**src/rtl/controle_sirene_alarme.sv**
```systemverilog
// Alarm siren controller: arming, entry delay, time-limited siren, alarm memory
// and a saturating trigger counter. Outputs are decoded from registered state only.
module controle_sirene_alarme #(
   parameter int unsigned ENTRY_DELAY = 10,
   parameter int unsigned SIREN_TIME  = 20
) (
   input  logic       clk,
   input  logic       rst_n,
   input  logic       A,
   input  logic       ARM,
   input  logic       DISARM,
   output logic       ARMED,
   output logic       PENDING,
   output logic       SIREN,
   output logic       MEMO,
   output logic [3:0] EVENTS
);

   typedef enum logic [2:0] {
      StDisarmed,
      StArmedIdle,
      StEntry,
      StSiren,
      StMemory
   } state_e;

   localparam logic [7:0] EntryLoad = 8'(ENTRY_DELAY - 1);
   localparam logic [7:0] SirenLoad = 8'(SIREN_TIME - 1);

   state_e     state_q, state_d;
   logic [7:0] cnt_q, cnt_d;
   logic [3:0] events_q, events_d;
   logic [3:0] events_inc;

   assign events_inc = (events_q == 4'd15) ? events_q : events_q + 4'd1;

   always_ff @(posedge clk or negedge rst_n) begin
      if (!rst_n) begin
         state_q  <= StDisarmed;
         cnt_q    <= 8'd0;
         events_q <= 4'd0;
      end else begin
         state_q  <= state_d;
         cnt_q    <= cnt_d;
         events_q <= events_d;
      end
   end

   always_comb begin
      state_d  = state_q;
      cnt_d    = cnt_q;
      events_d = events_q;
      unique case (state_q)
         StDisarmed: begin
            // DISARM outranks ARM, so a coincident pair leaves us disarmed.
            if (ARM && !DISARM) begin
               state_d  = StArmedIdle;
               events_d = 4'd0;
            end
         end
         StArmedIdle, StMemory: begin
            if (DISARM) begin
               state_d = StDisarmed;
               cnt_d   = 8'd0;
            end else if (A) begin
               state_d  = StEntry;
               cnt_d    = EntryLoad;
               events_d = events_inc;
            end
         end
         StEntry: begin
            if (DISARM) begin
               state_d = StDisarmed;
               cnt_d   = 8'd0;
            end else if (cnt_q == 8'd0) begin
               state_d = StSiren;
               cnt_d   = SirenLoad;
            end else begin
               cnt_d = cnt_q - 8'd1;
            end
         end
         StSiren: begin
            if (DISARM) begin
               state_d = StDisarmed;
               cnt_d   = 8'd0;
            end else if (cnt_q == 8'd0) begin
               state_d = StMemory;
            end else begin
               cnt_d = cnt_q - 8'd1;
            end
         end
         default: begin
            state_d = StDisarmed;
            cnt_d   = 8'd0;
         end
      endcase
   end

   assign ARMED   = (state_q != StDisarmed);
   assign PENDING = (state_q == StEntry);
   assign SIREN   = (state_q == StSiren);
   assign MEMO    = (state_q == StMemory);
   assign EVENTS  = events_q;

endmodule

```
**config.mk**
```make
export PLATFORM = ihp-sg13g2
export DESIGN_NAME = controle_sirene_alarme
export DESIGN_NICKNAME = d
export VERILOG_FILES = /design/src/rtl/controle_sirene_alarme.sv
export SDC_FILE = /design/constraint.sdc
export NUM_CORES = 1
export LEC_CHECK = 0
export BUFFER_PORTS_ARGS = -buffer_cell sg13g2_buf_4
export CORE_AREA = 17 17 80 83
export DETAILED_ROUTE_END_ITERATION = 8
export DIE_AREA = 0 0 97 100
export HOLD_SLACK_MARGIN = 0.03
export PLACE_DENSITY_LB_ADDON = 0.2
export SLEW_MARGIN = 20
export SYNTH_ARGS = -nofsm -noshare
export SYNTH_HDL_FRONTEND = slang
export SYNTH_SLANG_ARGS = --single-unit
```
**constraint.sdc**
```tcl
create_clock -name clk -period 1.1 [get_ports clk]
set_input_delay 0.22 -clock clk [delete_from_list [all_inputs] [get_ports clk]]
set_output_delay 0.22 -clock clk [all_outputs]
set_load 0.02 [all_outputs]
```
---- Word level (Yosys, flattened, before mapping) ----
Index checks and enable logic that the tools add are counted.
storage, ports and cells
  memory bits (writable) .................. 0
  bits in read-only memories .............. 0
  bits in latches ......................... 0
  memories kept ........................... 0
  input bits .............................. 5
  bits in registers ....................... 15
  word-level logic and storage cells ...... 49
cells by class
  $lt $le $gt $ge ......................... 0
  shift operators ......................... 0
  reduce and logical (&&, ||, !) cells .... 10
  muxes and demuxes ....................... 20
  div/mod/pow operators ................... 0
  multiply operators ...................... 0
  add/sub/neg operators ................... 2
  bitwise operators ....................... 1
  eq/ne operators ......................... 13
operators by type and width
  operator               number
  $mux W8                6
  $pmux W8 S4            1
  $mux W3                7
  $mux W4                4
  $pmux W3 S4            1
  $logic_not A8 Y1       1
  $ne A2 B2 Y1 const B   4
  $pmux W4 S2            1
  $sub A8 B1 Y8 const B  1
  $eq A3 B2 Y1 const B   2
  $ne A3 B2 Y1 const B   2
  $ne A3 B3 Y1 const B   2
  $reduce_and A5 Y1      1
  $add A4 B1 Y4 const B  1
  $eq A4 B4 Y1 const B   1
  $reduce_and A4 Y1      1
  $eq A3 B1 Y1 const B   1
  $eq A3 B3 Y1 const B   1
  $logic_not A3 Y1       1
  $reduce_and A3 Y1      1
  $reduce_bool A3 Y1     1
  $reduce_bool A2 Y1     1
  $reduce_or A2 Y1       1
  $logic_and A1 B1 Y1    1
  2 further kinds        2

---- Logic depth before layout (Yosys ltp) ----
Gate-level depths: netlist (run 1).
  depth in word-level cells ............... 5
  depth in mapped cells ................... 6

---- Worst setup path after synthesis (run 1) ----
No wires, ideal clock.
  path type ............................... reg2reg
  start point ............................. register cnt_q[0]
  end point ............................... register cnt_q[2]
  stages on the path, launching flop included .. 6
  path buffers ............................ 0
  arrival time ............................ 0.840 ns
  data required time ...................... 0.983 ns
  path slack .............................. 0.143 ns
  library setup time ...................... 0.117 ns
  cells stage by stage .................... dfrbpq_1 > nor4_2 > and3_1 > a22oi_1 > o21ai_1 > a21o_1
on the way
  cells in the longest elaborated chain, start to end .. 4
  elaborated cells on any way between the ends .. 9
  those cells by class .................... 1 x add/sub; 1 x eq/ne; 5 x mux; 2 x reduce/logical
RTL lines
  what                                                      line    RTL
  start, declared                                           31      logic [7:0] cnt_q, cnt_d;
  start signal, assigned                                    44      cnt_q <= cnt_d;
  $sub A8 B1 Y8 / $logic_not A8 Y1 (equally long branches)  --
  $mux W8, on equally long branches                         86, 75
  $mux W8, on equally long branches                         83, 72
  $pmux W8 S4                                               53      unique case (state_q)
Several ways; a longest one is shown, not always the timed one. The select of a mux whose other input is x is not followed.
A chain may end at the register's enable or synchronous reset.

---- Final worst setup path (run 1) ----
  start point ............................. register cnt_q[4]
  end point ............................... register cnt_q[2]
on the way
  cells in the longest elaborated chain, start to end .. 4
  elaborated cells on any way between the ends .. 6
  those cells by class .................... 1 x eq/ne; 3 x mux; 2 x reduce/logical
RTL lines
  what                line    RTL
  $logic_not A8 Y1 *  75, 86
  $mux W8             75      end else if (cnt_q == 8'd0) begin
  $mux W8             72      if (DISARM) begin
  $pmux W8 S4         53
Every way passes the cells marked *; elsewhere a longest branch is shown, timed or not.

==> summary.md, run 1 <==
| Metric | Value |
|---|---|
| Register area share after synthesis | `0.443` |
| Final period util | `0.950` |
| Synthesized net count | `between 100 and 150` |
| Metal2 Usage GRT | `0.125` |
| Rows | `16` |
| Global Route Metal3 Usage | `0.0801` |
| Die width | `97 um` |
| Max Cap Viol | `0` |
| CTS Buf Count | `5` |
| CP arrival | `1.12 ns` |
| Cell count after synthesis | `109` |
| CTS H-Tree Depth | `2` |
| GRT Residual Overflow | `0` |
| Starting DRC count in detailed routing | `90` |
| Max-fanout violation count | `0` |
| Synth-to-Final Area Change | `21.2%` |
| CP max FO | `4` |
| Minimum clock period | `approximately 1.0 ns` |
| Worst setup EP type | `flip-flop` |
| Syn_area_per_cell | `15.2 um2` |
| Crit Path Class | `flip-flop to flip-flop` |
| Cells on worst reg2reg path | `5` |
| Largest net degree at the start of global routing | `9` |
| Sink Count | `15` |
| Clock latency at the later pin of the worst-skew pair | `0.19 ns` |
| #FFs+latches synth | `15` |
| Yosys top cell area share | `0.443` |
| Die Ht | `around 100 um` |
| Depth of the worst hold-timing path | `3` |
| Tap cells | `0` |
| Unrepaired setup endpoints after global routing | `true` |
| Synth top area cells | `dfrbpq_1 44%, o21ai_1 8.2%, a21oi_1 4.9%` |
| DR DRC count | `0` |
| Vias in the first global route | `approximately 900` |
| DP Cell Count | `130` |
| Yosys warns | `1` |
| Sum Neg Setup Slack | `0 ns` |
| Worst setup SP type | `flip-flop` |
| Antenna viol nets, final | `0` |
| Clock Root Buffer | `buf_2` |
| Cell Area, Synth | `about 1700 um2` |
| Ports | `13` |
| Hold crit path type | `primary input to flip-flop` |
| CORE AREA | `around 3800 um2` |
| Vias per cell | `approximately 6.0` |
| Share of layout cells above drive strength 1 | `0.219` |
| F_max | `approximately 960 MHz` |
| Grt peak-use layer | `Metal2` |
| Final HPWL DP | `roughly 2300 um` |
| Metal4 usage | `0` |
| Slew HR | `0.914` |
| Detailed Route WL | `3140 um` |
| First-pass GRT wire length | `just over 5000 um` |
| Leak pwr | `~120 nW` |
| Most area-hungry cell type in the Yosys netlist | `dfrbpq_1` |
| Peak VDD IR | `between 20 and 30 mV` |
| Status | `completed` |
| DR vias | `about 880` |
| Port Buffers | `12` |
| Die Area | `roughly 9700 um2` |
| CTS clk-pin slew, worst paths | `~0.050 ns` |
| Maximum buffer depth of the clock tree | `2` |
| Cell count along the critical path | `5` |
| Crit path max-delay family | `simple AND/OR/NAND/NOR gates` |
| Final #Nets | `about 150` |
| Ant diodes | `0` |
| CP Data Required Time | `about 1.2 ns` |
| Slowest stage delay, CP | `0.21 ns` |
| Final std cells w/o fill | `~150` |
| Worst Tran Pin Value | `around 0.21 ns` |
| Distinct cells, synth | `24` |
| Worst Path Buf+Inv | `0` |
| # hold bufs at CTS | `0` |
| Fill count | `225` |
| GPL Wtd Cong | `0.478` |
| CP Cell Sequence | `nor4_2 > and3_1 > a22oi_1 > o21ai_1 > a21o_1` |
| CTS tree | `built` |
| Max Slew Vio Count | `0` |
| Crit-path slowest cell | `nor4_2` |
| Clock skew | `0.00482 ns` |
| Fin. Hold Viols | `0` |
| Routed len/inst | `around 22 um` |
| Initial antenna violation count | `0` |
| TritonRoute pass-1 iters | `4` |
| Starting density of the core | `0.440` |
| Total track usage | `0.0497` |
| Power per cell area | `between 1000 and 1500 nW/um2` |
| Final setup viols | `0` |
layout make-up:
class	instances	area, um2	share of cell area
Clock buffer	5	45.4	0.0225
Timing Repair Buffer	33	334	0.166
Clock inverter	1	5.44	0.00271
Multi-Input combinational cell	83	836	0.416
Sequential cell	15	740	0.368
Inverter	9	50.8	0.0252
worst paths after layout:
| path | startpoint | end | slack [ns] |
|---|---|---|---|
| max reg2reg | cnt_q[4]$_DFFE_PN0P_ | cnt_q[2]$_DFFE_PN0P_ | 0.06 |
| min reg2reg | cnt_q[7]$_DFFE_PN0P_ | cnt_q[7]$_DFFE_PN0P_ | 0.30 |
| min | A | EVENTS[0]$_DFFE_PN0P_ | 0.22 |
| min in group asynchronous | rst_n | cnt_q[1]$_DFFE_PN0P_ | 0.25 |
| max in group asynchronous | rst_n | cnt_q[4]$_DFFE_PN0P_ | 0.64 |
| max | cnt_q[4]$_DFFE_PN0P_ | cnt_q[2]$_DFFE_PN0P_ | 0.06 |
cells by family after synthesis:
logic type | after synthesis | share of synthesized area
xor gates and xnor gates | 1 | 0.00874
AOI/OAI and AO/OA | 33 | 0.196
DFF | 15 | 0.443
and+or+nand+nor | 47 | 0.273
buffers and inverters | 11 | 0.0579
muxes | 2 | 0.0219
repair_timing:
item / CTS / global route
setup buffers: 0 / 10
gates resized for setup: 0 / 8
hold endpoints to repair: 0 / 0
pin swaps: 1 / 5
setup endpoints to repair: 1 / 10
layout by cell type, fill, tap and decap left out, drive strengths merged:
master,Yosys,layout
a21o,5,5
nor4,3,3
nor2,10,10
nor2b,6,6
nand4,1,1
nand3,1,1
buf,2,38
nand2b,4,4
nand2,10,10
mux2,2,2
and3,2,2
xnor2,1,1
nor3,4,4
a22oi,4,4
a21oi,9,9
and2,5,5
dfrbpq,15,15
and4,1,1
o21ai,15,15
inv,9,10
routing by layer:
layer | part of all wire | vias up | wire (um)
Metal1 | - | 465 | -
Metal5 | 0 | - | 0
Metal2 | 0.50 | 387 | 1580
Metal4 | 0.037 | 0 | 117
Metal3 | 0.46 | 30 | 1450
worst register-to-register path, stage by stage (launching register included):
cell and delay, ns:
dfrbpq_1 0.20, nor4_2 0.21, and3_1 0.19, a22oi_1 0.15, o21ai_1 0.07, a21o_1 0.11
metrics by stage:
step / setup WS, ns / util / hold WS (ns) / power [mW] / instance area, um2
floorplan: 0.143 / - / 0.274 / 1.77 / 1660
global placement: 0.0701 / 0.495 / 0.290 / 2.04 / 1870
detailed placement: 0.0563 / 0.495 / 0.292 / 2.05 / 1870
CTS: 0.0107 / 0.509 / 0.207 / 2.27 / 1920
global route: -0.0207 / 0.533 / 0.203 / 2.57 / 2010
finish: 0.0555 / 0.533 / 0.218 / 2.40 / 2010
flip-flops by register name, summed over array words and instances (netlist names):
| register | flops |
|---|---|
| cnt_q | 8 |
| EVENTS | 4 |
| state_q | 3 |
report_power, final:
group | switching [mW] | internal [mW]
combinational | 0.591 | 0.500
sequential | 0.109 | 0.986
clock | 0.124 | 0.0924
total | 0.824 | 1.58
cell usage after synthesis:
cell	instances
a21o_1	5
a21oi_1	9
a22oi_1	4
and2_1	5
and3_1	2
and4_1	1
buf_8	2
dfrbpq_1	15
inv_1	9
mux2_1	2
nand2_1	9
nand2_2	1
nand2b_1	4
nand3_1	1
nand4_1	1
nor2_1	10
nor2b_1	5
nor2b_2	1
nor3_1	2
nor3_2	2
nor4_1	1
nor4_2	2
o21ai_1	15
xnor2_1	1
Power figures use the tool's default switching activity.
==> inputs of run 2 (changes only) <==
- CELL_PAD_IN_SITES_DETAIL_PLACEMENT: unset -> 1
- CELL_PAD_IN_SITES_GLOBAL_PLACEMENT: unset -> 1
==> summary.md, run 2 (synthesis gave the netlist of run 1 again) <==
| Metric | Value |
|---|---|
| Status | `completed` |
| Antenna viol nets, final | `0` |
| Final HPWL DP | `roughly 2600 um` |
| Die Ht | `~100 um` |
| Ant diodes | `0` |
| Clock latency at the later pin of the worst-skew pair | `approximately 0.19 ns` |
| Clock Root Buffer | `buf_2` |
| Die Area | `between 9000 and 10,000 um2` |
| Hold crit path type | `primary input to flip-flop` |
| Most common cell after layout, fill and taps aside | `o21ai_1` |
| GPL Wtd Cong | `about 0.46` |
| Sw frac | `0.353` |
| Clock power frac | `0.093` |
| CTS Buf Count | `5` |
| Place WS | `-0.00585 ns` |
| # hold bufs at CTS | `0` |
| Vias in the first global route | `938` |
| Final setup viols | `0` |
| Max-fanout violation count | `0` |
| Minimum clock period | `between 1 and 1.5 ns` |
| Finished Core Util | `0.530` |
| CTS clk-pin slew, worst paths | `approximately 0.06 ns` |
| Reg with most FFs | `cnt_q` |
| Clock skew | `0.0152 ns` |
| Share of layout cells above drive strength 1 | `0.252` |
| Vias per cell | `approximately 6.1` |
| Final #Nets | `between 100 and 150` |
| R2R Setup Slk | `around 0.054 ns` |
| Max FFs per register | `8` |
| Port Buffers | `12` |
| Sink Count | `15` |
| Ports | `13` |
| Worst setup EP type | `flip-flop` |
| CP max FO | `4` |
| Final period util | `0.951` |
| F_max | `around 960 MHz` |
| WL Metal4 | `around 40 um` |
| PnR worst setup slack | `0.0540 ns` |
| Maximum buffer depth of the clock tree | `2` |
| Tap cells | `0` |
| Initial antenna violation count | `0` |
| CTS H-Tree Depth | `2` |
| Worst setup SP type | `flip-flop` |
| Fin. Hold Viols | `0` |
| CP Data Required Time | `roughly 1.2 ns` |
| Reg power frac | `0.453` |
| Internal Power | `between 1.5 and 2 mW` |
| Starting density of the core | `0.440` |
| Power per cell area | `~1200 nW/um2` |
| DR vias | `870` |
| Psw | `~860 uW` |
| Die width | `roughly 97 um` |
| Synth-to-Final Area Change | `20.4%` |
| Worst Tran Pin Value | `slightly below 0.2 ns` |
| TritonRoute pass-1 iters | `4` |
| Peak VDD IR | `about 5.9 mV` |
| First-pass GRT wire length | `5860 um` |
| Max Slew Vio Count | `0` |
| Routed len/inst | `approximately 24 um` |
| CTS tree | `built` |
| Logic pwr share | `0.453` |
| Total power draw | `between 2 and 2.5 mW` |
| Metal3 routed WL | `roughly 1400 um` |
| Detailed Route WL | `about 3500 um` |
| Max Cap Viol | `0` |
| Total track usage | `0.0566` |
| Metal2 wire length | `around 2100 um` |
| CP arrival | `1.11 ns` |
| GRT Residual Overflow | `0` |
| Leak pwr | `around 110 nW` |
| Rows | `16` |
| Fill count | `about 270` |
| Starting DRC count in detailed routing | `75` |
| CORE AREA | `3770 um2` |
| Crit Path Class | `flip-flop to flip-flop` |
| Most frequent cells in the layout | `15 x o21ai_1, 14 x buf_1, 12 x buf_4` |
| Largest net degree at the start of global routing | `9` |
| Slew HR | `0.923` |
| DR DRC count | `0` |
run 2: cell types whose count changed in the layout (fill, tap and decap cells not counted), sizes merged:
cell,delta
buf,-3
run 2: cell type report:
type | instances | area, um2 | area share
inverter | 9 | 49.0 | 0.0245
sequential | 15 | 744 | 0.372
multi-input combinational | 83 | 844 | 0.422
clock inverter | 1 | 5.44 | 0.00272
timing repair buffer | 30 | 312 | 0.156
clock buffer | 5 | 45.4 | 0.0227
run 2: what timing repair did:
item                       in CTS  in global routing
setup endpoints to repair       3                 11
pin swaps                       1                  5
hold endpoints to repair        0                  0
setup buffers                   1                  5
resized for setup               0                 10
run 2: final timing paths:
path,from,depth (start not counted),to
worst max-delay path,cnt_q[7]$_DFFE_PN0P_,5,cnt_q[2]$_DFFE_PN0P_
worst min-delay path,A,3,EVENTS[0]$_DFFE_PN0P_
worst max register to register,cnt_q[7]$_DFFE_PN0P_,5,cnt_q[2]$_DFFE_PN0P_
worst min register to register,EVENTS[3]$_DFFE_PN0P_,2,EVENTS[3]$_DFFE_PN0P_
max in group asynchronous,rst_n,2,cnt_q[3]$_DFFE_PN0P_
min in group asynchronous,rst_n,1,cnt_q[7]$_DFFE_PN0P_
run 2: per-layer routing:
layer   GRT usage  vias to the layer above  part of all wire
Metal1          -                      458                 -
Metal2      0.160                      402              0.59
Metal3     0.0790                       10              0.39
Metal4          0                        0             0.012
Metal5          0                        -                 0
run 2: critical path, cell delays in order (launching register included):
cell,delay (ns)
dfrbpq_1,0.21
nor4_2,0.20
and3_1,0.17
a22oi_1,0.13
o21ai_1,0.08
a21o_1,0.12
run 2: metrics by stage:
step / setup TNS [ns] / hold WS, ns / cell area [um2] / std cells
after detailed placement: -0.00692 / 0.292 / 1880 / 131
after CTS: 0 / 0.202 / 1940 / 138
final: 0 / 0.207 / 2000 / 143
after global routing: -0.0433 / 0.195 / 2000 / 143
after global placement: 0 / 0.291 / 1880 / 131
after floorplan: 0 / 0.274 / 1660 / 109
run 2: power groups by stage:
stage | clock (mW) | combinational, mW | sequential [mW]
3_5_place_dp | 0 | 1.01 | 1.10
6_report | 0.226 | 1.10 | 1.10
2_1_floorplan | 0 | 0.651 | 1.12
5_1_grt | 0.260 | 1.24 | 1.12
4_1_cts | 0.231 | 1.03 | 1.09
3_3_place_gp | 0 | 0.981 | 1.10
==> inputs of run 3 (changes only) <==
- MAX_ROUTING_LAYER: unset -> Metal4
- clock period: 1.1 -> 1.13 ns (I/O delays scaled with it)
==> summary.md, run 3 (synthesis gave the netlist of run 1 again) <==
| Metric | Value |
|---|---|
| Clock Root Buffer | `buf_2` |
| Ant diodes | `0` |
| CTS clk-pin slew, worst paths | `0.05 ns` |
| DR DRC count | `0` |
| Port Buffers | `12` |
| Vias in the first global route | `between 900 and 1k` |
| CP Data Required Time | `1.20 ns` |
| Worst setup SP type | `flip-flop` |
| Share of layout cells above drive strength 1 | `0.232` |
| Final #Nets | `approximately 150` |
| Clock skew | `between 0.01 and 0.015 ns` |
| Fin. Hold Viols | `0` |
| Clock latency at the later pin of the worst-skew pair | `about 0.19 ns` |
| Depth of the worst hold-timing path | `3` |
| Antenna viol nets, final | `0` |
| First-pass GRT wire length | `between 5000 and 6000 um` |
| Leak pwr | `about 110 nW` |
| F_max | `a little over 900 MHz` |
| Detailed Route WL | `~3500 um` |
| Peak VDD IR | `about 5.9 mV` |
| Status | `completed` |
| Worst setup EP type | `flip-flop` |
| CP arrival | `between 1 and 1.5 ns` |
| Ports | `13` |
| Max-fanout violation count | `0` |
| Crit Path Class | `flip-flop to flip-flop` |
| CTS Buf Count | `5` |
| Sink Count | `15` |
| Final period util | `0.950` |
| TritonRoute pass-1 iters | `4` |
| CP max FO | `5` |
| GRT Residual Overflow | `0` |
| Minimum clock period | `1.07 ns` |
| Starting DRC count in detailed routing | `69` |
| Rows | `16` |
| CORE AREA | `around 3800 um2` |
| Final setup viols | `0` |
| Tap cells | `0` |
| Max FFs per register | `8` |
| Maximum buffer depth of the clock tree | `2` |
| # hold bufs at CTS | `0` |
| GPL Wtd Cong | `0.560` |
| DR vias | `approximately 870` |
| Worst Tran Pin Value | `between 0.2 and 0.25 ns` |
| Cells on worst reg2reg path | `5` |
| Sum Neg Setup Slack | `0 ns` |
| Power per cell area | `approximately 1200 nW/um2` |
| Hold_ws | `approximately 0.23 ns` |
| Max Slew Vio Count | `0` |
| Hold crit path type | `primary input to flip-flop` |
| Post-placement cell area | `1860 um2` |
| Final instance area | `1990 um2` |
| Slew HR | `0.907` |
| DP Cell Count | `129` |
| CTS H-Tree Depth | `2` |
| Die Area | `9700 um2` |
| Max Cap Viol | `0` |
| Most frequent cells in the layout | `15 x o21ai_1, 14 x buf_1, 13 x dfrbpq_1` |
| CTS tree | `built` |
| Routed len/inst | `about 25 um` |
| Synth-to-Final Area Change | `20.0%` |
| Largest net degree at the start of global routing | `9` |
| Die width | `roughly 97 um` |
| Starting density of the core | `0.440` |
| Die Ht | `100 um` |
| Total power draw | `2.35 mW` |
| Total track usage | `0.0780` |
| Final HPWL DP | `about 2600 um` |
| Initial antenna violation count | `0` |
| Final std cells w/o fill | `roughly 140` |
| Most common cell after layout, fill and taps aside | `o21ai_1` |
| Reg with most FFs | `cnt_q` |
| Vias per cell | `between 6 and 7` |
## run 3: cell count changes in the layout (fill, tap and decap cells not counted)
cell	delta
buf_2	-1
dfrbpq_1	+3
dfrbpq_2	-3
nor3_1	-1
nor3_2	+1
## run 3: critical path, cell delays in order, from the launching register on
cell and delay (ns):
dfrbpq_2 0.21, nor4_2 0.24, and3_1 0.18, a22oi_1 0.14, o21ai_1 0.07, a21o_1 0.12
## run 3: what timing repair did
| action | in CTS | in global routing |
|---|---|---|
| setup endpoints to repair | 0 | 12 |
| endpoints found under the hold margin | 0 | 0 |
| gates resized for setup | 0 | 8 |
| setup buffers | 0 | 7 |
## run 3: power breakdown
group | switching, mW | total [mW] | internal [mW]
logic | 0.585 | 1.05 | 0.470
clock network | 0.124 | 0.214 | 0.0901
registers | 0.124 | 1.08 | 0.957
total | 0.833 | 2.35 | 1.52
## run 3: stage by stage
step                setup slack [ns]  utilization
finish                        0.0562        0.528
global route                 -0.0327        0.528
CTS                           0.0129        0.507
detailed placement            0.0303        0.493
global placement              0.0124        0.493
floorplan                      0.173            -
## run 3: worst paths after layout
kind | start | to | slack (ns)
setup / recovery | cnt_q[1]$_DFFE_PN0P_ | cnt_q[2]$_DFFE_PN0P_ | 0.06
max in group asynchronous | rst_n | cnt_q[3]$_DFFE_PN0P_ | 0.66
setup reg to reg | cnt_q[1]$_DFFE_PN0P_ | cnt_q[2]$_DFFE_PN0P_ | 0.06
min in group asynchronous | rst_n | state_q[2]$_DFFE_PN0P_ | 0.25
hold / removal | A | EVENTS[0]$_DFFE_PN0P_ | 0.23
hold reg to reg | cnt_q[7]$_DFFE_PN0P_ | cnt_q[7]$_DFFE_PN0P_ | 0.30
## run 3: cell type report
| cell class | count | area (um2) |
|---|---|---|
| clock inverters | 1 | 5.44 |
| repair buffers | 29 | 303 |
| multi-input cells | 83 | 851 |
| fillers | 269 | 1780 |
| inverters | 9 | 49.0 |
| flip-flops and latches | 15 | 738 |
| clock buffers | 5 | 45.4 |
## run 3: routing by layer
metal,share of wire,vias up,track usage,routed length (um)
Metal5,0,-,-,0
Metal1,-,453,-,-
Metal4,0.0054,0,0,19
Metal2,0.59,408,0.156,2060
Metal3,0.40,6,0.0782,1420
